**src/rtl/jacaranda_pkg.sv**
```systemverilog
// Shared definitions for the Jacaranda stream loader: the loader state
// encoding, frame field widths, the default frame header byte and two small
// helpers used when decoding a frame and addressing instruction memory.
package jacaranda_pkg;

   // Width of one stream byte (header, length, payload or checksum).
   localparam int BYTE_W = 8;

   // Payload counter width: LEN=0 stands for 256 bytes, which needs 9 bits.
   localparam int COUNT_W = 9;

   // Word index width: a frame never addresses more than 256 words.
   localparam int INDEX_W = 8;

   // Wishbone address and data width.
   localparam int WB_W = 32;

   // Frame header value that opens every frame.
   localparam logic [BYTE_W-1:0] DEFAULT_SYNC_BYTE = 8'hA5;

   // Loader states, in the order a well-formed frame visits them.
   typedef enum logic [2:0] {
      ST_IDLE  = 3'd0,
      ST_LEN   = 3'd1,
      ST_DATA  = 3'd2,
      ST_WRITE = 3'd3,
      ST_CHK   = 3'd4,
      ST_DONE  = 3'd5
   } loaderState_e;

   // One pending instruction-memory write, held stable for a whole bus cycle.
   typedef struct packed {
      logic [WB_W-1:0] adr;
      logic [WB_W-1:0] dat;
   } wbWrite_t;

   // Turns the LEN byte into a payload count; zero means a full 256 bytes.
   function automatic logic [COUNT_W-1:0] lenToCount(input logic [BYTE_W-1:0] lenByte);
      lenToCount = (lenByte == '0) ? 9'h100 : {1'b0, lenByte};
   endfunction

   // Byte address of instruction-memory word 'index' relative to 'base'.
   function automatic logic [WB_W-1:0] wordAddr(input logic [WB_W-1:0] base,
                                                input logic [INDEX_W-1:0] index);
      wordAddr = base + {22'b0, index, 2'b00};
   endfunction

endpackage

```
**src/rtl/jacaranda_wb_timer.sv**
```systemverilog
// Acknowledge watchdog for the loader's Wishbone writes. The count advances
// on every clock edge where the strobe is up and no acknowledge arrived, and
// holds at its limit so 'expired_o' stays high until the owner clears it.
// With LIMIT=N the strobe is allowed to stay up for exactly N cycles.
module jacaranda_wb_timer
   import jacaranda_pkg::*;
#(
   parameter int LIMIT = 16
) (
   input  logic wb_clk_i,
   input  logic wb_rst_n_i,
   input  logic start_i,
   input  logic clear_i,
   output logic expired_o
);

   localparam int CNT_W = $clog2(LIMIT + 1);

   logic [CNT_W-1:0] waitCount_q;

   // Expired once the strobe has been waiting through LIMIT-1 edges, so the
   // edge that ends the LIMIT-th strobe cycle is the one that gives up.
   assign expired_o = (waitCount_q >= CNT_W'(LIMIT - 1));

   // Count waiting cycles, restarting whenever no bus cycle is open.
   always_ff @(posedge wb_clk_i or negedge wb_rst_n_i) begin
      if (!wb_rst_n_i) begin
         waitCount_q <= '0;
      end else if (clear_i) begin
         waitCount_q <= '0;
      end else if (start_i && !expired_o) begin
         waitCount_q <= waitCount_q + CNT_W'(1);
      end
   end

endmodule

```
**src/rtl/jacaranda_stream_loader.sv**
```systemverilog
// Boot-time program loader. Bytes arriving from a UART receiver are parsed as
// frames of the form SYNC, LEN, LEN payload bytes, CHK (XOR of the payload).
// Every payload byte becomes one Wishbone single write to instruction memory
// at consecutive word addresses. The CPU is held in reset from the moment a
// frame header is accepted until a frame completes with a good checksum; a
// bad checksum or a write that is never acknowledged leaves the CPU held and
// raises a sticky error that the next frame header clears.
module jacaranda_stream_loader
   import jacaranda_pkg::*;
#(
   parameter logic [WB_W-1:0]   BASE_ADDR   = 32'h3000_0000,
   parameter int                ACK_TIMEOUT = 16,
   parameter logic [BYTE_W-1:0] SYNC_BYTE   = DEFAULT_SYNC_BYTE
) (
   input  logic              wb_clk_i,
   input  logic              wb_rst_n_i,
   input  logic [BYTE_W-1:0] s_data_i,
   input  logic              s_valid_i,
   output logic              s_ready_o,
   output logic              wbm_cyc_o,
   output logic              wbm_stb_o,
   output logic              wbm_we_o,
   output logic [3:0]        wbm_sel_o,
   output logic [WB_W-1:0]   wbm_adr_o,
   output logic [WB_W-1:0]   wbm_dat_o,
   input  logic              wbm_ack_i,
   output logic              cpu_reset_o,
   output logic              busy_o,
   output logic              done_o,
   output logic              err_o
);

   loaderState_e       state_q;
   logic [COUNT_W-1:0] byteCount_q;
   logic [INDEX_W-1:0] wordIndex_q;
   logic [BYTE_W-1:0]  runXor_q;
   wbWrite_t           busReq_q;
   logic               cyc_q;
   logic               done_q;
   logic               err_q;
   logic               cpuReset_q;
   logic               live_q;

   logic               readyState;
   logic               byteFire;
   logic               ackSeen;
   logic               timerExpired;
   logic               timeoutHit;
   logic [COUNT_W-1:0] nextIndex;

   // The stream is accepted only in the states that consume a byte, and not
   // at all until the first clock edge after reset has been released.
   assign readyState = (state_q == ST_IDLE) || (state_q == ST_LEN) ||
                       (state_q == ST_DATA) || (state_q == ST_CHK);
   assign s_ready_o  = live_q & readyState;
   assign byteFire   = s_valid_i & s_ready_o;

   // An acknowledge counts only while our own cycle is open; stray ones are
   // dropped here so the state machine never has to think about them.
   assign ackSeen    = cyc_q & wbm_ack_i;
   assign timeoutHit = cyc_q & ~wbm_ack_i & timerExpired;

   // Index of the word after the one being written, widened so a full
   // 256-byte frame can be compared against its 9-bit count.
   assign nextIndex  = {1'b0, wordIndex_q} + COUNT_W'(1);

   // Every bus signal follows the cycle flag, so the bus is idle outside a
   // write and drops at once when reset clears the flag.
   assign wbm_cyc_o   = cyc_q;
   assign wbm_stb_o   = cyc_q;
   assign wbm_we_o    = cyc_q;
   assign wbm_sel_o   = cyc_q ? 4'b0001 : 4'b0000;
   assign wbm_adr_o   = busReq_q.adr;
   assign wbm_dat_o   = busReq_q.dat;

   assign busy_o      = (state_q != ST_IDLE);
   assign done_o      = done_q;
   assign err_o       = err_q;
   assign cpu_reset_o = cpuReset_q;

   jacaranda_wb_timer #(
      .LIMIT(ACK_TIMEOUT)
   ) ackTimer (
      .wb_clk_i  (wb_clk_i),
      .wb_rst_n_i(wb_rst_n_i),
      .start_i   (cyc_q & ~wbm_ack_i),
      .clear_i   (~cyc_q),
      .expired_o (timerExpired)
   );

   // Frame parser, write sequencer and all registered status outputs.
   always_ff @(posedge wb_clk_i or negedge wb_rst_n_i) begin
      if (!wb_rst_n_i) begin
         state_q     <= ST_IDLE;
         byteCount_q <= '0;
         wordIndex_q <= '0;
         runXor_q    <= '0;
         busReq_q    <= '0;
         cyc_q       <= 1'b0;
         done_q      <= 1'b0;
         err_q       <= 1'b0;
         cpuReset_q  <= 1'b1;
         live_q      <= 1'b0;
      end else begin
         live_q <= 1'b1;
         done_q <= 1'b0;
         case (state_q)
            ST_IDLE: begin
               if (byteFire && (s_data_i == SYNC_BYTE)) begin
                  err_q      <= 1'b0;
                  cpuReset_q <= 1'b1;
                  state_q    <= ST_LEN;
               end
            end
            ST_LEN: begin
               if (byteFire) begin
                  byteCount_q <= lenToCount(s_data_i);
                  wordIndex_q <= '0;
                  runXor_q    <= '0;
                  state_q     <= ST_DATA;
               end
            end
            ST_DATA: begin
               if (byteFire) begin
                  runXor_q     <= runXor_q ^ s_data_i;
                  busReq_q.adr <= wordAddr(BASE_ADDR, wordIndex_q);
                  busReq_q.dat <= {{(WB_W-BYTE_W){1'b0}}, s_data_i};
                  cyc_q        <= 1'b1;
                  state_q      <= ST_WRITE;
               end
            end
            ST_WRITE: begin
               if (ackSeen) begin
                  cyc_q       <= 1'b0;
                  busReq_q    <= '0;
                  wordIndex_q <= wordIndex_q + INDEX_W'(1);
                  state_q     <= (nextIndex < byteCount_q) ? ST_DATA : ST_CHK;
               end else if (timeoutHit) begin
                  cyc_q    <= 1'b0;
                  busReq_q <= '0;
                  err_q    <= 1'b1;
                  state_q  <= ST_IDLE;
               end
            end
            ST_CHK: begin
               if (byteFire) begin
                  if (s_data_i == runXor_q) begin
                     done_q     <= 1'b1;
                     cpuReset_q <= 1'b0;
                     state_q    <= ST_DONE;
                  end else begin
                     err_q   <= 1'b1;
                     state_q <= ST_IDLE;
                  end
               end
            end
            ST_DONE: begin
               state_q <= ST_IDLE;
            end
            default: begin
               cyc_q    <= 1'b0;
               busReq_q <= '0;
               state_q  <= ST_IDLE;
            end
         endcase
      end
   end

endmodule

```
**config.mk**
```make
export PLATFORM = ihp-sg13g2
export DESIGN_NAME = jacaranda_stream_loader
export DESIGN_NICKNAME = d
export VERILOG_FILES = /design/src/rtl/jacaranda_pkg.sv /design/src/rtl/jacaranda_wb_timer.sv /design/src/rtl/jacaranda_stream_loader.sv
export SDC_FILE = /design/constraint.sdc
export NUM_CORES = 1
export LEC_CHECK = 0
export ABC_AREA = 1
export BUFFER_PORTS_ARGS = -buffer_cell sg13g2_buf_2
export CELL_PAD_IN_SITES_DETAIL_PLACEMENT = 0
export CELL_PAD_IN_SITES_GLOBAL_PLACEMENT = 1
export CORE_MARGIN = 20
export CORE_UTILIZATION = 41
export DETAILED_ROUTE_END_ITERATION = 8
export GPL_TIMING_DRIVEN = 0
export HOLD_SLACK_MARGIN = 0.1
export PLACE_DENSITY = 0.86
export SYNTH_ARGS = -nofsm -noshare
export SYNTH_HDL_FRONTEND = slang
export SYNTH_HIERARCHICAL = 1
export SYNTH_SLANG_ARGS = --single-unit
```
**constraint.sdc**
```tcl
create_clock -name wb_clk_i -period 1.7 [get_ports wb_clk_i]
set_input_delay 0.255 -clock wb_clk_i [delete_from_list [all_inputs] [get_ports wb_clk_i]]
set_output_delay 0.255 -clock wb_clk_i [all_outputs]
set_load 0.03 [all_outputs]
```
After elaboration in Yosys (flattened, before gate mapping). Cells that the tools add are included.

Input port bits: 12. Output and inout bits: 76. Register bits after elaboration: 102.

Eq/ne operators: 18. Reductions and logical operators: 21. Muxes and demuxes: 39. $lt $le $gt $ge: 2. $add $sub $neg: 4. Bitwise logic cells: 8.

Operators with widths (number): $mux 64 (3); $pmux 64 s3 (1); $pmux 8 s2 (2); $add 30x10->31 const A (1); $mux 3 (8); $mux 8 (3); $mux 1 (15); $pmux 3 s5 (1); $ne 2x2->1 const B (7); $mux 5 (2); $add 8x1->9 const B (1); $lt 9x9->1 (1); $mux 9 (1); $reduce_and 3->1 (3); $add 8x1->8 const B (1); $eq 8x8->1 (1); $eq 8x8->1 const B (1); $logic_not 8->1 (1); $xor 8x8->8 (1); $eq 3x2->1 const B (2); $eq 3x3->1 const B (2); $ne 2x1->1 const B (3); $pmux 1 s3 (2); $reduce_and 6->1 (1); 17 further kinds (28).

Logic depth before layout (Yosys ltp).
Word-level depth: 9. Mapped depth: 16.

By module. The synthesis kept the hierarchy.

Modules (own cells, without submodules): jacaranda_stream_loader (area each 4806.2 µm², sequential area each 2400.5 µm², cells an instance 339, instances 1); jacaranda_wb_timer (area each 482.6 µm², sequential area each 244.9 µm², cells an instance 33, instances 1).

Least setup slack after synthesis. OpenSTA, ideal clock, no wires.

Path kind: register -> register. Start point: register state_q[1]. End point: register state_q[1]. Arrival: 1206 ps. Period minus slack after synthesis: 1328 ps. Stages on the path, launching flop included: 11. Setup slack: 372 ps. Data required time: 1577 ps. Path through: dfrbpq_1 > inv_2 > a21oi_1 > a21oi_2 > nand2_2 > a22oi_1 > inv_2 > a21oi_2 > nand2_2 > nor2_1 > a21oi_1.

Word-level cells in the longest chain between the ends: 9.

RTL lines: from (decl) (line jacaranda_stream_loader.sv:33) `loaderState_e state_q;`; from (signal assigned) (line jacaranda_stream_loader.sv:137) `state_q <= (nextIndex < byteCount_q) ? ST_DATA : ST_CHK;`; $eq 3x1->1 or $logic_not 3->1 (tied branches) (line jacaranda_stream_loader.sv:53) `assign readyState = (state_q == ST_IDLE) || (state_q == ST_LEN) ||`; $logic_or 1x1->1 (2 in a row) (line jacaranda_stream_loader.sv:53); $logic_or 1x1->1 (*) (line jacaranda_stream_loader.sv:54) `(state_q == ST_DATA) || (state_q == ST_CHK);`; $and 1x1->1 (*) (line jacaranda_stream_loader.sv:55) `assign s_ready_o = live_q & readyState;`; net s_ready_o (line jacaranda_stream_loader.sv:19) `output logic s_ready_o,`; $and 1x1->1 (*) (line jacaranda_stream_loader.sv:56) `assign byteFire = s_valid_i & s_ready_o;`; $logic_and 1x1->1 (line jacaranda_stream_loader.sv:109) `if (byteFire && (s_data_i == SYNC_BYTE)) begin`; $ne 2x1->1 (no source line); $reduce_and 5->1 (no source line) (*).

The timed path passes the listed nets; every way through them passes the cells marked *. A chain may end at the register's enable or synchronous reset.

Final worst setup path.
Start point: register state_q[1]. End point: register byteCount_q[4].

Word-level cells in the longest chain between the ends: 7.

RTL lines: $eq 3x1->1 or $logic_not 3->1 (tied branches) (line jacaranda_stream_loader.sv:53, jacaranda_stream_loader.sv:107); $logic_or 1x1->1 (2 in a row) (line jacaranda_stream_loader.sv:53); $logic_or 1x1->1 (line jacaranda_stream_loader.sv:54); $and 1x1->1 (line jacaranda_stream_loader.sv:55); $and 1x1->1 (line jacaranda_stream_loader.sv:56); $reduce_and 2->1 (no source line) (*); to (signal assigned) (line jacaranda_stream_loader.sv:117) `byteCount_q <= lenToCount(s_data_i);`; to (decl) (line jacaranda_stream_loader.sv:34) `logic [COUNT_W-1:0] byteCount_q;`.

Every way passes the cells marked *; elsewhere a longest branch is shown, timed or not.

==> run_results.csv <==
group,metric,value,unit
finish,areaGrowthSynthToFinish,18.7,%
worst_hold_path,hold_class,"input port to flip-flop",
clocking,clockRootBuffer,"buf_4",
clocking,cts_made_buffers,9,
global_routing,first_global_vias,2681,
clocking,clock_sinks,54,
detailed_routing,vias,2503,
synth,yosys_warnings,4,
global_routing,grt_pass1_wl,17000,µm
sta,finalCritPeriodShare,0.923,
clocking,clock_path_buffers,2,
synth,ys_ff_latch,54,
sta,fin_skew,7.14,ps
power_and_ir_drop,p_leak,406,nW
global_routing,grt_max_degree,9,
synth,yosysUniqueCellTypes,28,
sta,slew_viol_final,0,
floorplan,num_tap_cells,0,
detailed_routing,drt_pass1_iterations,4,
place,io_buffers,38,
floorplan,die_y,154,µm
global_routing,grt_usage,0.0641,
synth,synth_top_area_frac,0.500,
place,place_congestion,0.567,
sta,finalSetupViolCount,0,
synth,yosys-top-cells-area,"dfrbpq_1, o21ai_1, buf_1",
finish,layout.nets,501,
synth,synthCells,372,
synth,synth.yosys.seq_area_share,0.500,
setup_path,crit_arrival,1680,ps
sta,maxSlewHeadroom,0.887,
finish,post-route-util,0.505,
floorplan,dieArea,0.0236,mm²
clocking,cts_tree,"done",
sta,holdWs,230,ps
detailed_routing,ant_nets,0,
synth,syn_area,0.00529,mm²
setup_path,cpMaxStageDelayCell,"dfrbpq_1",
setup_path,worst_path_largest_cell_delay,230,ps
place,hpwl,8770,µm
synth,synth_area_per_cell,14.2,µm²
setup_path,worst_setup_path_start_kind,"flip-flop",
detailed_routing,viasPerCell,5.12,
sta,finalCriticalPeriod,1570,ps
floorplan,rows,29,
run,maxCapViolations,0,
setup_path,crit_type,"flip-flop to flip-flop",
sta,hold_viol,0,
power_and_ir_drop,vdd_drop_max,8720,µV
finish,post_route_cells_drive_above_1_share,0.145,
detailed_routing,drt_iter0_drc,123,
detailed_routing,post_drt_wl_per_cell,22.0,µm
setup_path,crit_chain,"inv_2 > a21oi_1 > a21oi_2 > nand2_2 > nor2b_1 > buf_1 > buf_1 > buf_1 > buf_1 > nand2_1 > o21ai_1",
global_routing,antenna_found_initial,0,
finish,final_cell_mix,"buf_1, dfrbpq_1, o21ai_1",
clocking,cts_htree_levels,3,
sta,drv_fanout,0,
finish,insertedDiodeCount,0,
detailed_routing,post-route-drc-count,0,
setup_path,r2r_cells,11,
sta,max_freq,0.637,GHz
floorplan,fp.dieW,154,µm
synth,synth_top_area_cell,"dfrbpq_1",
clocking,postCtsHoldBufs,0,
floorplan,io_pins,88,
global_routing,grt_overflow_total,0,
power_and_ir_drop,power-per-cell-area,685,mW/mm²
detailed_routing,routed_wirelength,10800,µm
setup_path,worstSetupEndpointType,"flip-flop",
setup_path,path_common_cell,"buf_1",
floorplan,coreArea,0.0124,mm²
floorplan,start_util,0.426,
sta,setup_tns,0,ps
sta,rsz0062_at_grt,"no",
worst_hold_path,hold_depth,3,
outcome,status,"completed",
clocking,clk_pin_slew,50,ps
setup_path,cp_max_fo,8,
sta,worstMarginPinSlew,282,ps
finish,layout_commonest_cell,"buf_1",
clocking,clk_latency,240,ps
setup_path,required,1810,ps
## cell usage after synthesis
cell type	number
a21oi_1	16
a21oi_2	2
a22oi_1	3
buf_1	58
buf_2	2
buf_4	1
dfrbpq_1	54
inv_1	41
inv_2	4
mux2_1	1
nand2_1	45
nand2_2	8
nand2b_1	1
nand3_1	16
nand3b_1	7
nand4_1	3
nor2_1	28
nor2_2	1
nor2b_1	3
nor2b_2	3
nor3_1	4
nor4_1	4
o21ai_1	53
or2_1	1
tiehi	1
tielo	1
xnor2_1	9
xor2_1	2
## through the flow
| stage | setup slack [ps] | area, µm² | std cells | power, mW |
|---|---|---|---|---|
| global route | 5.43 | 6280 | 489 | 4.53 |
| global placement | 210 | 5980 | 458 | 3.74 |
| CTS | 102 | 6250 | 486 | 4.29 |
| floorplan | 372 | 5640 | 420 | 3.39 |
| finish | 130 | 6280 | 489 | 4.30 |
| detailed placement | 130 | 6110 | 475 | 3.82 |
## power by group
part           switching (mW)  internal, mW
clock network           0.273         0.199
logic                   0.932         0.507
registers               0.158          2.23
total                    1.36          2.94
## worst paths after layout
check	start	to	slack, ps
max in group asynchronous	wb_rst_n_i	wbm_adr_o[5]	590
worst max-delay path	state_q[1]	byteCount_q[4]	130
worst max register to register	state_q[1]	byteCount_q[4]	130
worst min-delay path	s_valid_i	done_o	230
min in group asynchronous	wb_rst_n_i	cpu_reset_o	530
worst min register to register	wordIndex_q[7]	wordIndex_q[7]	290
## sequential cells by signal, summed over array words and instances (netlist names)
signal,cells
byteCount_q,9
wbm_adr_o,9
runXor_q,8
wbm_dat_o,8
wordIndex_q,8
ackTimer/waitCount_q,5
state_q,3
cpu_reset_o,1
done_o,1
err_o,1
live_q,1
## logic make-up after synthesis
logic type                share of synthesized area
AOI/OAI and AO/OA                             0.130
xor gates and xnor gates                     0.0302
buffers and inverters                         0.133
DFF                                           0.500
muxes                                       0.00343
other                                       0.00274
and+or+nand+nor                               0.200
## metal layers
metal	wire, µm	track usage	vias up
Metal2	5210	0.146	1099
Metal4	195	0.00175	0
Metal3	5360	0.112	31
Metal5	0	0	-
Metal1	-	-	1373
## critical path: cells and delay by family (launching register included)
family          cells  cell delay [ps]
flops               1              230
buf+inv             5              680
compound gates      3              260
simple gates        3              270
## area by class of cell
type	count	area, µm²
clock buffer	9	131
clock inverter	2	10.9
fill	753	6140
tie	50	363
buffer	61	454
inverter	45	252
multi-input combinational	210	1930
sequential	54	2650
timing repair buffer	58	494
## what timing repair did
item / 4_1_cts / 5_1_grt
setup endpoints to repair: 0 / 11
setup buffers: 0 / 3
resized for setup: 0 / 1
(Power assumes the default switching activity.)
